--- src/rtl/friscv_pkg.sv ---
// Shared friscv definitions: APB initiator FSM states and the zero read-data value
// returned on writes and aborted transfers.
package friscv_pkg;

  typedef enum logic [1:0] {
    IDLE,
    ACCESS,
    RDATA,
    RESP
  } apb_init_state_t;

  localparam int APB_ZERO_RDATA = 0;

endpackage

--- src/rtl/friscv_apb_initiator_if.sv ---
// Request/response channels plus peripheral port of the APB initiator.
// The master modport is the initiator; slave is the core + peripheral side.
interface friscv_apb_initiator_if #(
  parameter int ADDRW = 16,
  parameter int XLEN  = 32
);

  logic              req_valid;
  logic              req_ready;
  logic              req_wr;
  logic [ADDRW-1:0]  req_addr;
  logic [XLEN-1:0]   req_wdata;
  logic [XLEN/8-1:0] req_strb;

  logic              rsp_valid;
  logic              rsp_ready;
  logic [XLEN-1:0]   rsp_rdata;
  logic              rsp_err;

  logic              per_en;
  logic              per_wr;
  logic [ADDRW-1:0]  per_addr;
  logic [XLEN-1:0]   per_wdata;
  logic [XLEN/8-1:0] per_strb;
  logic [XLEN-1:0]   per_rdata;
  logic              per_ready;

  modport master (
    input  req_valid, req_wr, req_addr, req_wdata, req_strb,
    input  rsp_ready, per_rdata, per_ready,
    output req_ready, rsp_valid, rsp_rdata, rsp_err,
    output per_en, per_wr, per_addr, per_wdata, per_strb
  );

  modport slave (
    output req_valid, req_wr, req_addr, req_wdata, req_strb,
    output rsp_ready, per_rdata, per_ready,
    input  req_ready, rsp_valid, rsp_rdata, rsp_err,
    input  per_en, per_wr, per_addr, per_wdata, per_strb
  );

endinterface

--- src/rtl/friscv_apb_watchdog.sv ---
// ACCESS-phase watchdog: counts cycles spent in ACCESS and flags the TIMEOUT-th one.
// Instantiated only when FRISCV_APB_TIMEOUT_EN is defined.
module friscv_apb_watchdog #(
  parameter int TIMEOUT = 64
) (
  input  logic aclk,
  input  logic aresetn,
  input  logic srst,
  input  logic i_run,
  output logic o_expired
);

  localparam int CW = $clog2(TIMEOUT);

  logic [CW-1:0] r_count;

  // Held at zero outside ACCESS, so every ACCESS phase starts counting from 0
  always_ff @(posedge aclk or negedge aresetn) begin
    if (!aresetn) begin
      r_count <= '0;
    end else if (srst || !i_run) begin
      r_count <= '0;
    end else begin
      r_count <= r_count + 1'b1;
    end
  end

  assign o_expired = i_run && (r_count == CW'(TIMEOUT - 1));

endmodule

--- src/rtl/friscv_apb_initiator.sv ---
// Converts valid/ready requests into single peripheral transfers, one outstanding.
// Define FRISCV_APB_TIMEOUT_EN to abort ACCESS after TIMEOUT cycles with rsp_err=1.
module friscv_apb_initiator
  import friscv_pkg::*;
#(
  parameter int ADDRW   = 16,
  parameter int XLEN    = 32,
  parameter int TIMEOUT = 64
) (
  input  logic                  aclk,
  input  logic                  aresetn,
  input  logic                  srst,
  friscv_apb_initiator_if.master bus
);

  localparam logic [XLEN-1:0] ZERO_RDATA = XLEN'(APB_ZERO_RDATA);

  apb_init_state_t   r_state, w_next_state;
  logic              r_per_en, w_per_en;
  logic              r_per_wr, w_per_wr;
  logic [ADDRW-1:0]  r_per_addr, w_per_addr;
  logic [XLEN-1:0]   r_per_wdata, w_per_wdata;
  logic [XLEN/8-1:0] r_per_strb, w_per_strb;
  logic              r_rsp_valid, w_rsp_valid;
  logic [XLEN-1:0]   r_rsp_rdata, w_rsp_rdata;
  logic              r_rsp_err, w_rsp_err;
  logic              w_handshake;
  logic              w_timeout;

  assign w_handshake = r_per_en && bus.per_ready;

`ifdef FRISCV_APB_TIMEOUT_EN
  friscv_apb_watchdog #(
    .TIMEOUT (TIMEOUT)
  ) u_watchdog (
    .aclk      (aclk),
    .aresetn   (aresetn),
    .srst      (srst),
    .i_run     (r_state == ACCESS),
    .o_expired (w_timeout)
  );
`else
  logic w_unused_timeout;
  assign w_unused_timeout = (TIMEOUT < 2);
  assign w_timeout        = 1'b0;
`endif

  always_comb begin
    w_next_state = r_state;
    w_per_en     = r_per_en;
    w_per_wr     = r_per_wr;
    w_per_addr   = r_per_addr;
    w_per_wdata  = r_per_wdata;
    w_per_strb   = r_per_strb;
    w_rsp_valid  = r_rsp_valid;
    w_rsp_rdata  = r_rsp_rdata;
    w_rsp_err    = r_rsp_err;
    case (r_state)
      IDLE: begin
        if (bus.req_valid) begin
          w_per_en     = 1'b1;
          w_per_wr     = bus.req_wr;
          w_per_addr   = bus.req_addr;
          w_per_wdata  = bus.req_wdata;
          w_per_strb   = bus.req_strb;
          w_next_state = ACCESS;
        end
      end
      ACCESS: begin
        // A completing handshake takes priority over a same-cycle timeout
        if (w_handshake) begin
          w_per_en = 1'b0;
          if (r_per_wr) begin
            w_rsp_valid  = 1'b1;
            w_rsp_rdata  = ZERO_RDATA;
            w_rsp_err    = 1'b0;
            w_next_state = RESP;
          end else begin
            w_next_state = RDATA;
          end
        end else if (w_timeout) begin
          w_per_en     = 1'b0;
          w_rsp_valid  = 1'b1;
          w_rsp_rdata  = ZERO_RDATA;
          w_rsp_err    = 1'b1;
          w_next_state = RESP;
        end
      end
      RDATA: begin
        w_rsp_valid  = 1'b1;
        w_rsp_rdata  = bus.per_rdata;
        w_rsp_err    = 1'b0;
        w_next_state = RESP;
      end
      RESP: begin
        if (bus.rsp_ready) begin
          w_rsp_valid  = 1'b0;
          w_next_state = IDLE;
        end
      end
      default: w_next_state = IDLE;
    endcase
  end

  always_ff @(posedge aclk or negedge aresetn) begin
    if (!aresetn) begin
      r_state     <= IDLE;
      r_per_en    <= 1'b0;
      r_per_wr    <= 1'b0;
      r_per_addr  <= '0;
      r_per_wdata <= '0;
      r_per_strb  <= '0;
      r_rsp_valid <= 1'b0;
      r_rsp_rdata <= '0;
      r_rsp_err   <= 1'b0;
    end else if (srst) begin
      r_state     <= IDLE;
      r_per_en    <= 1'b0;
      r_per_wr    <= 1'b0;
      r_per_addr  <= '0;
      r_per_wdata <= '0;
      r_per_strb  <= '0;
      r_rsp_valid <= 1'b0;
      r_rsp_rdata <= '0;
      r_rsp_err   <= 1'b0;
    end else begin
      r_state     <= w_next_state;
      r_per_en    <= w_per_en;
      r_per_wr    <= w_per_wr;
      r_per_addr  <= w_per_addr;
      r_per_wdata <= w_per_wdata;
      r_per_strb  <= w_per_strb;
      r_rsp_valid <= w_rsp_valid;
      r_rsp_rdata <= w_rsp_rdata;
      r_rsp_err   <= w_rsp_err;
    end
  end

  assign bus.req_ready = (r_state == IDLE);
  assign bus.per_en    = r_per_en;
  assign bus.per_wr    = r_per_wr;
  assign bus.per_addr  = r_per_addr;
  assign bus.per_wdata = r_per_wdata;
  assign bus.per_strb  = r_per_strb;
  assign bus.rsp_valid = r_rsp_valid;
  assign bus.rsp_rdata = r_rsp_rdata;
  assign bus.rsp_err   = r_rsp_err;

endmodule

--- src/flat_wrapper.sv ---
// flat-port wrapper written by rule: the top's interface ports become plain ports
module friscv_apb_initiator_flat import friscv_pkg::*;
#(
  parameter int ADDRW   = 16,
  parameter int XLEN    = 32,
  parameter int TIMEOUT = 64
)
  (aclk, aresetn, srst, bus_req_valid, bus_req_wr, bus_req_addr, bus_req_wdata, bus_req_strb, bus_rsp_ready, bus_per_rdata, bus_per_ready, bus_req_ready, bus_rsp_valid, bus_rsp_rdata, bus_rsp_err, bus_per_en, bus_per_wr, bus_per_addr, bus_per_wdata, bus_per_strb);
  friscv_apb_initiator_if #(.ADDRW(ADDRW), .XLEN(XLEN)) bus_i ();
  input  logic aclk;
  input  logic aresetn;
  input  logic srst;
  input wire logic [$bits(bus_i.req_valid)-1:0] bus_req_valid;
  input wire logic [$bits(bus_i.req_wr)-1:0] bus_req_wr;
  input wire logic [$bits(bus_i.req_addr)-1:0] bus_req_addr;
  input wire logic [$bits(bus_i.req_wdata)-1:0] bus_req_wdata;
  input wire logic [$bits(bus_i.req_strb)-1:0] bus_req_strb;
  input wire logic [$bits(bus_i.rsp_ready)-1:0] bus_rsp_ready;
  input wire logic [$bits(bus_i.per_rdata)-1:0] bus_per_rdata;
  input wire logic [$bits(bus_i.per_ready)-1:0] bus_per_ready;
  output wire logic [$bits(bus_i.req_ready)-1:0] bus_req_ready;
  output wire logic [$bits(bus_i.rsp_valid)-1:0] bus_rsp_valid;
  output wire logic [$bits(bus_i.rsp_rdata)-1:0] bus_rsp_rdata;
  output wire logic [$bits(bus_i.rsp_err)-1:0] bus_rsp_err;
  output wire logic [$bits(bus_i.per_en)-1:0] bus_per_en;
  output wire logic [$bits(bus_i.per_wr)-1:0] bus_per_wr;
  output wire logic [$bits(bus_i.per_addr)-1:0] bus_per_addr;
  output wire logic [$bits(bus_i.per_wdata)-1:0] bus_per_wdata;
  output wire logic [$bits(bus_i.per_strb)-1:0] bus_per_strb;
  assign bus_i.req_valid = bus_req_valid;
  assign bus_i.req_wr = bus_req_wr;
  assign bus_i.req_addr = bus_req_addr;
  assign bus_i.req_wdata = bus_req_wdata;
  assign bus_i.req_strb = bus_req_strb;
  assign bus_i.rsp_ready = bus_rsp_ready;
  assign bus_i.per_rdata = bus_per_rdata;
  assign bus_i.per_ready = bus_per_ready;
  assign bus_req_ready = bus_i.req_ready;
  assign bus_rsp_valid = bus_i.rsp_valid;
  assign bus_rsp_rdata = bus_i.rsp_rdata;
  assign bus_rsp_err = bus_i.rsp_err;
  assign bus_per_en = bus_i.per_en;
  assign bus_per_wr = bus_i.per_wr;
  assign bus_per_addr = bus_i.per_addr;
  assign bus_per_wdata = bus_i.per_wdata;
  assign bus_per_strb = bus_i.per_strb;
  friscv_apb_initiator #(.ADDRW(ADDRW), .XLEN(XLEN), .TIMEOUT(TIMEOUT)) u_core (.aclk(aclk), .aresetn(aresetn), .srst(srst), .bus(bus_i));
endmodule
--- config.mk ---
export PLATFORM = asap7
export DESIGN_NAME = friscv_apb_initiator_flat
export DESIGN_NICKNAME = d
export VERILOG_FILES = /design/src/rtl/friscv_pkg.sv /design/src/rtl/friscv_apb_initiator_if.sv /design/src/rtl/friscv_apb_watchdog.sv /design/src/rtl/friscv_apb_initiator.sv /design/src/flat_wrapper.sv
export SDC_FILE = /design/constraint.sdc
export NUM_CORES = 1
export LEC_CHECK = 0
export BUFFER_PORTS_ARGS = -buffer_cell BUFx2_ASAP7_75t_R
export CORE_MARGIN = 1.5
export CORE_UTILIZATION = 32
export CORNER = TC
export CTS_CLUSTER_SIZE = 40
export DETAILED_ROUTE_END_ITERATION = 8
export GPL_ROUTABILITY_DRIVEN = 0
export PLACE_DENSITY = 0.69
export SLEW_MARGIN = 15
export SYNTH_ARGS = -nofsm -noshare
export SYNTH_HDL_FRONTEND = slang
export SYNTH_SLANG_ARGS = --single-unit
--- constraint.sdc ---
# times in ps, capacitances in fF
create_clock -name aclk -period 360 [get_ports aclk]
set_clock_uncertainty 20 [all_clocks]
set_input_delay 36 -clock aclk [delete_from_list [all_inputs] [get_ports aclk]]
set_output_delay 36 -clock aclk [all_outputs]
set_load 5 [all_outputs]
==> impl_metrics.toml, run 1 <==
[grt]
grt_pass1_vias = 4635
grt_overflow = 0
grt_max_degree = 59
grt_pass1_wl_mm = 2.29
grtUsageTotal_pct = 7.16

[logic_synthesis]
synth-xor-area-share_pct = 0
ys_seq_elements = 89
synthCells = 309
ys.flop_type = "DFFASRHQNx1"
synth_most_common_cell = "INVx1"
yosysTopAreaCellShare_pct = 63.3
synth_area_per_cell_um2 = 0.173
ys_top_cells_by_count = "92 x INVx1, 89 x DFFASRHQNx1, 56 x AO22x1, 30 x AO22x2, 14 x BUFx2"
yosysTopAreaCell = "DFFASRHQNx1"
synth_area_um2 = 53.3
synth_compound_area_share_pct = 24.2
ys_seq_area_share_pct = 63.3
yosys.area_share.simple_pct = 1.83
postSynth.asyncResetShare_pct = 100
synth_warnings = 1
synth.area.top_cells = "DFFASRHQNx1 63%, AO22x1 14%, AO22x2 8.2%"
ys_types = 20
synth-adder-area-share_pct = 0
synth_comb_area_leader = "compound AO/OA/AOI/OAI gates"

[routing]
remaining_drc_errors = 0
wl_m4_um = 203
firstDrtPassIters = 3
viasPerCell = 5.65
wl_m3_um = 790
wl_per_cell_um = 1.80
drt_iter0_drc = 110
drt-m2-wl_um = 570
num_vias = 5261
antenna_left = 0
wl_mm = 1.67

[clocking]
numCtsBuffers = 9
cts_tree = "done"
clk_pin_slew_ps = 27
clk_latency_ps = 65
htree_num_levels = 3
cts.sinks = 89
clock_path_buffers = 2
postCtsSetupBuffers = 0
cts-root-buf = "BUFx4"
postCtsResizedCells = 0
ctsHoldBuffers = 135

[placed_design]
port_buffers = 178
dp_hpwl_mm = 1.01

[power_and_ir_drop]
irDropWorstVdd_mv = 2.20
p_clk_share_pct = 32.6
p_leak_nw = 69.9
p_comb_share_pct = 31.1
swShare_pct = 35.1
powerDensity_mw_per_mm2 = 6250
net-switching-power_uw = 203
power_uw = 578
seq_power_share_pct = 36.3
p_int_uw = 376

[timing]
fmax_mhz = 3060
setup_tns_ps = 0
setup_viol = 0
fin_crit_sh_pct = 90.8
maxSlewViolCount = 0
slew_headroom_pct = 48.1
period_needed_ps = 327
rsz0062_at_grt = "false"
worst_pin_slew_ps = 166
hold_violations = 0

[final_layout]
area_growth_pct = 73.6
num-nets-final = 923
drive_above_1_share_pct = 59.0
nFillCells = 747
multi_input_area_um2 = 13.9
antenna_cells = 0
regArea_um2 = 33.7

[setup_path]
cp-end-kind = "flip-flop"
crit_required_ps = 389
arrival_ps = 356
start_kind = "flip-flop"
cp_max_fo = 54
worstSetupPathType = "flip-flop to flip-flop"

[worst_hold_path]
hold_class = "input port to asynchronous set/reset pin"

[run]
maxCapViolations = 0

[floorplanning]
initial_core_util_pct = 32.7
die_width_um = 15.9
die_h_um = 15.9
rows = 47
core_um2 = 163
die_area_um2 = 253
io_pins = 180

[status]
status = "finished, final reports clean"
==> cell families (layout without fill, tap and decap cells) <==
group | count (synthesis) | count (layout)
DFF | 89 | 89
and+or+nand+nor | 11 | 11
AOI/OAI and AO/OA | 97 | 97
buffers and inverters | 110 | 550
other | 2 | 90
==> metal layers <==
layer	vias to the layer above	global-route usage, %
M4	114	3.28
M1	1967	-
M6	2	0
M3	404	13.5
M5	2	3.63
M7	-	0
M2	2772	15.0
==> worst paths after layout <==
kind / startpoint / to / slack (ps) / cells past startpoint
hold reg to reg: u_core.bus.rsp_rdata[26] / u_core.bus.rsp_rdata[26] / 47 / 2
hold / removal: aresetn / u_core.bus.rsp_valid / 2 / 4
setup reg to reg: u_core.r_state[0] / u_core.bus.per_wdata[17] / 33 / 4
max in group asynchronous: aresetn / u_core.bus.per_addr[11] / 260 / 4
min in group aclk: bus_per_rdata[26] / u_core.bus.rsp_rdata[26] / 4 / 4
setup / recovery: u_core.r_state[0] / u_core.bus.per_wdata[17] / 33 / 4
==> placed cells by master, fill, tap and decap left out <==
cell type    synthesis  layout
AND2x2               3       3
AND3x1               2       2
AO21x1               4       4
AO221x1              1       1
AO22x1              56      56
AO22x2              30      30
AOI21x1              2       2
BUFx10               0       2
BUFx2               14     438
BUFx3                0       3
BUFx4                0       9
BUFx6f               4       1
BUFx8                0       2
DFFASRHQNx1         89      89
INVx1               92      92
INVx3                0       2
INVx4                0       1
NAND2x1              2       2
NOR2x1               1       1
OA211x2              2       2
OA21x2               1       1
OAI21x1              1       1
OR3x1                2       2
OR4x1                1       1
TIEHIx1              1      89
TIELOx1              1       1
==> critical path, stage by stage, from the launching register on <==
cell	delay (ps)
DFFASRHQNx1	90
AND3x1	40
AND2x2	78
AO22x1	43
BUFx2	20
==> power groups by stage <==
stage / registers [mW] / logic [mW] / clock network (mW)
global placement: 0.215 / 0.126 / 0
finish: 0.210 / 0.180 / 0.189
floorplan: 0.213 / 0.0839 / 0
CTS: 0.210 / 0.157 / 0.192
global route: 0.211 / 0.188 / 0.201
detailed placement: 0.216 / 0.128 / 0
==> state kept, by name (all words and copies together), names as in the netlist <==
| name | count |
|---|---|
| u_core.bus.rsp_valid | 1 |
| u_core.bus.per_en | 1 |
| u_core.r_state | 2 |
| u_core.bus.per_strb | 4 |
| u_core.bus.per_wdata | 32 |
| u_core.bus.per_wr | 1 |
| u_core.bus.rsp_rdata | 32 |
| u_core.bus.per_addr | 16 |
==> stage by stage <==
stage | cell area, um^2 | utilization, % | cells | hold slack [ps] | worst slack (ps)
floorplan | 57.2 | - | 397 | -5.16 | 119
global placement | 71.6 | 43.9 | 654 | 29.6 | 72.4
detailed placement | 71.6 | 43.9 | 654 | 30.1 | 62.0
CTS | 83.4 | 51.1 | 805 | -35.0 | 44.4
global route | 92.6 | 56.8 | 931 | -0.138 | 22.3
finish | 92.6 | 56.8 | 931 | 2.36 | 33.1
==> final cells by class <==
cell class	instances	area share [%]
clock buffers	13	1.81
clock inverters	3	0.252
inverters	92	4.35
multi-input cells	108	15.0
flip-flops and latches	89	36.4
well taps	94	2.96
tie cells	90	4.25
repair buffers	442	34.9
(Power assumes the default switching activity.)
==> run 2: changes to the inputs <==
--- a/config.mk
+++ b/config.mk
@@ -8,4 +8,4 @@
 export BUFFER_PORTS_ARGS = -buffer_cell BUFx2_ASAP7_75t_R
-export CORE_MARGIN = 1.5
-export CORE_UTILIZATION = 32
+export CORE_MARGIN = 2.5
+export CORE_UTILIZATION = 50
 export CORNER = TC
@@ -14,3 +14,3 @@
 export GPL_ROUTABILITY_DRIVEN = 0
-export PLACE_DENSITY = 0.69
+export PLACE_DENSITY = 0.94
 export SLEW_MARGIN = 15
==> constraint.sdc (replaced) <==
# times in ps, capacitances in fF
create_clock -name aclk -period 360 [get_ports aclk]
set_clock_uncertainty 20 [all_clocks]
set_input_delay 0 -clock aclk [delete_from_list [all_inputs] [get_ports aclk]]
set_output_delay 0 -clock aclk [all_outputs]
set_load 5 [all_outputs]
==> run 2 against run 1 <==
The flow now finishes with violations (hold timing). Final cell count up 1.3%. Die area down 7.2%. Total power up 1.9%. Setup slack worse by 10 ps. Fmax down 3.1%. Hold slack worse by 31 ps. Sequential power about the same. Non-clock buffer count up 32. Combinational power up 9%. Utilization up 35 points. Critical path type unchanged.
==> impl_metrics.toml, run 2 (synthesis gave the netlist of run 1 again) <==
[final_layout]
drive_above_1_share_pct = 60.5
layout_commonest_cell = "BUFx2"
final_cell_mix = "479 x BUFx2, 92 x INVx1, 89 x DFFASRHQNx1, 89 x TIEHIx1, 56 x AO22x1"
antenna_cells = 0
utilization_pct = 91.8
multi_input_area_um2 = 13.9
num-nets-final = 955
area_growth_pct = 76.5
regArea_um2 = 33.7
finalNonFillerCells = 943
nFillCells = 291

[grt]
grt_pass1_vias = 4780
grt_pass1_wl_mm = 2.77
grtUsageTotal_pct = 9.60
grt_max_degree = 55
grt_overflow = 0

[timing]
hold_violations = 80
setup_viol = 0
fin_crit_sh_pct = 93.7
rsz0062_at_grt = "false"
fmax_mhz = 2960
worst_pin_slew_ps = 166
holdWs_ps = -28.4
period_needed_ps = 337
slew_headroom_pct = 48.0
maxSlewViolCount = 0
setup_tns_ps = 0

[setup_path]
cp_max_fo = 54
crit_required_ps = 395
reg2regPathDepth = 4
r2r_end = "u_core.bus.per_wdata[11]"
regToRegStartpoint = "u_core.r_state[0]"
arrival_ps = 373
regToRegSetupSlack_ps = 23
start_kind = "flip-flop"
worstSetupPathType = "flip-flop to flip-flop"
cp-end-kind = "flip-flop"

[power_and_ir_drop]
irDropWorstVdd_mv = 3.31
powerDensity_mw_per_mm2 = 6260
p_leak_nw = 72.1

[routing]
antenna_left = 0
num_vias = 6176
remaining_drc_errors = 0
viasPerCell = 6.55
firstDrtPassIters = 4
wl_mm = 2.48
wl_per_cell_um = 2.63
drt_iter0_drc = 237

[clocking]
cts.sinks = 89
numCtsBuffers = 9
htree_num_levels = 3
cts_tree = "done"
clock_path_buffers = 2
cts-root-buf = "BUFx2"
postCtsResizedCells = 0
clk_pin_slew_ps = 49
clk_latency_ps = 70

[status]
violations = "hold timing"
status = "complete, but fails checks"

[run]
maxCapViolations = 0

[worst_hold_path]
hold_class = "input port to flip-flop"
min_to = "u_core.bus.per_addr[9]"
min_path_cells = 5
worstHoldStart = "bus_req_addr[9]"

[floorplanning]
io_pins = 180
die_h_um = 15.3
initial_core_util_pct = 52.0
die_width_um = 15.3
die_area_um2 = 235
core_um2 = 102
rows = 37

[placed_design]
place_inst = 636
port_buffers = 178
dp_hpwl_mm = 1.25
-- run 2: cell types whose count changed in the layout (fill, tap and decap cells not counted) --
cell / delta
BUFx3: +1
INVx4: +1
INVx3: -2
BUFx2: +41
BUFx10: +2
BUFx8: -2
BUFx4: -9
-- run 2: per-stage QoR --
stage	total power, mW	instance area (um^2)	worst slack (ps)	hold WS [ps]
5_1_grt	0.600	94.1	19.2	-32.2
3_5_place_dp	0.345	71.2	68.6	-8.36
4_1_cts	0.541	82.6	47.2	-76.7
2_1_floorplan	0.297	57.2	119	-41.2
3_3_place_gp	0.342	71.2	77.2	-9.08
6_report	0.589	94.1	22.6	-28.4
-- run 2: how the worst max path moves through the flow --
stage	slack [ps]	startpoint	endpoint	depth (start not counted)
2_1_floorplan	119	u_core.r_state[0]	u_core.bus.rsp_rdata[0]	5
4_1_cts	47	u_core.r_state[0]	u_core.bus.per_wdata[28]	4
6_report	23	u_core.r_state[0]	u_core.bus.per_wdata[11]	4
3_3_place_gp	77	u_core.r_state[0]	u_core.bus.per_wdata[3]	3
5_1_grt	19	u_core.r_state[0]	u_core.bus.per_wdata[26]	4
3_5_place_dp	69	u_core.r_state[0]	u_core.bus.per_wdata[0]	3
-- run 2: area by class of cell --
type	count	share of cell area [%]
repair buffers	474	36.8
flip-flops and latches	89	35.8
multi-input cells	108	14.7
inverters	92	4.27
tie cells	90	4.18
well taps	74	2.29
clock buffers	14	1.64
clock inverters	2	0.186
-- run 2: timing repair --
item / 4_1_cts / 5_1_grt
setup buffers: 0 / 0
endpoints found under the hold margin: 178 / 89
hold buffers: 133 / 158
-- run 2: critical path, stage by stage (launching register included) --
cell and delay (ps):
DFFASRHQNx1 99, AND3x1 42, AND2x2 77, AO22x1 44, BUFx2 21
-- run 2: report_power, final --
part           internal (mW)  total, mW  switching [mW]
combinational         0.0880      0.196           0.108
clock                 0.0770      0.183           0.106
sequential             0.201      0.210         0.00954
-- run 2: metal layers --
| metal | GRT usage [%] | vias to the layer above | wire [um] |
|---|---|---|---|
| M2 | 17.8 | 3182 | 616 |
| M6 | 0 | 0 | 0 |
| M3 | 18.8 | 828 | 1250 |
| M4 | 6.31 | 135 | 452 |
| M5 | 4.49 | 0 | 161 |
| M1 | - | 2031 | - |
| M7 | 0 | - | 0 |
==> run 3: changes to the inputs <==
RECOVER_POWER = 100   (was unset)
==> run 3 against run 2 <==
The run still ends with hold timing unresolved. Critical path depth did not move. Sequential power barely moved. Count of clock-buffer cells in the layout did not move. Combinational power barely moved. Final area fell by 0.20%. Hold slack improved by 0.69 ps. Total power fell by 0.16%. Largest power group unchanged. Highest routed layer unchanged.
==> impl_metrics.toml, run 3 (synthesis gave the netlist of run 1 again) <==
[status]
status = "complete, but fails checks"
violations = "hold timing"

[floorplanning]
rows = 37
core_um2 = 102
die_area_um2 = 235
die_h_um = 15.3
initial_core_util_pct = 52.0
io_pins = 180
die_width_um = 15.3

[timing]
period_needed_ps = 337
maxSlewViolCount = 0
hold_violations = 80
rsz0062_at_grt = "false"
worst_pin_slew_ps = 213
slew_headroom_pct = 33.3
setup_tns_ps = 0
fmax_mhz = 2960
setup_viol = 0
fin_crit_sh_pct = 93.7
holdWs_ps = -27.7

[final_layout]
area_growth_pct = 76.2
layout_commonest_cell = "BUFx2"
antenna_cells = 0
utilization_pct = 91.7
drive_above_1_share_pct = 59.7
final_cell_mix = "481 x BUFx2, 92 x INVx1, 89 x DFFASRHQNx1, 89 x TIEHIx1, 63 x AO22x1"
design_area_um2 = 94.0
num-nets-final = 955
nFillCells = 297

[setup_path]
path_cells = "AND3x1 > AND2x2 > AO22x1 > BUFx2"
slowest_stage = "DFFASRHQNx1"
cp_max_fo = 54
worstSetupPathType = "flip-flop to flip-flop"
crit_required_ps = 395
start_kind = "flip-flop"
max_stage_delay_ps = 99
cp-end-kind = "flip-flop"
arrival_ps = 372

[routing]
wl_per_cell_um = 2.63
wl_mm = 2.48
viasPerCell = 6.53
firstDrtPassIters = 4
num_vias = 6156
antenna_left = 0
drt_iter0_drc = 244
remaining_drc_errors = 0
wl_m4_um = 452
wl_m3_mm = 1.24
drt-m2-wl_um = 619

[worst_hold_path]
hold_class = "input port to flip-flop"

[grt]
grt_max_degree = 55
grt_pass1_vias = 4780
grt_overflow = 0
grtUsageTotal_pct = 9.60
grt_pass1_wl_mm = 2.77

[clocking]
cts.sinks = 89
numCtsBuffers = 9
clk_latency_ps = 70
cts-root-buf = "BUFx2"
clock_path_buffers = 2
htree_num_levels = 3
cts_tree = "done"
postCtsSetupBuffers = 0
clk_pin_slew_ps = 47

[placed_design]
port_buffers = 178
dp_hpwl_mm = 1.25
place_area_um2 = 71.2

[run]
maxCapViolations = 0

[power_and_ir_drop]
p_leak_nw = 71.4
power_uw = 589
powerDensity_mw_per_mm2 = 6260
irDropWorstVdd_mv = 3.31
[run 3: area by class of cell]
class                      instances  area [um^2]  area share, %
clock buffer                      14         1.55           1.64
clock inverter                     2        0.175          0.186
inverter                          92         4.02           4.28
multi-input combinational        108         13.8           14.7
sequential                        89         33.7           35.9
tap                               74         2.16           2.30
tie                               90         3.94           4.19
timing repair buffer             474         34.6           36.8
[run 3: what timing repair did]
item	CTS	global route
hold buffers	133	158
gates resized for setup	0	0
endpoints found under the hold margin	178	89
[run 3: metal layers]
metal	up-vias	global-route usage, %	share of wire [%]
M3	835	18.8	50
M7	-	0	0
M2	3151	17.8	25
M5	0	4.49	6.5
M1	2031	-	-
M4	139	6.31	18
M6	0	0	0
[run 3: final timing paths]
path                                           from  slack, ps                        to  cells after the start
setup / recovery                  u_core.r_state[0]         23  u_core.bus.per_wdata[11]                      4
hold / removal                                 srst        -28         u_core.r_state[1]                      5
setup reg to reg                  u_core.r_state[0]         23  u_core.bus.per_wdata[11]                      4
hold reg to reg            u_core.bus.rsp_rdata[24]         64  u_core.bus.rsp_rdata[24]                      3
max in group asynchronous                   aresetn        218  u_core.bus.rsp_rdata[22]                      7
min in group asynchronous                   aresetn         12   u_core.bus.rsp_rdata[2]                      7
[run 3: through the flow]
stage / instances / worst slack [ps]
global route: 943 / 19.2
floorplan: 397 / 119
finish: 943 / 22.5
detailed placement: 636 / 68.6
global placement: 636 / 77.2
CTS: 785 / 47.2
[run 3: worst max-delay path, delay by kind of cell (launching register included)]
kind,cells,cell delay (ps)
AO/OA/AOI/OAI,1,44
buffers and inverters,1,21
flip-flops,1,99
AND/OR/NAND/NOR,2,119
[run 3: report_power, final]
group,internal (mW),switching (mW)
registers,0.201,0.00956
logic,0.0876,0.108
clock network,0.0770,0.106
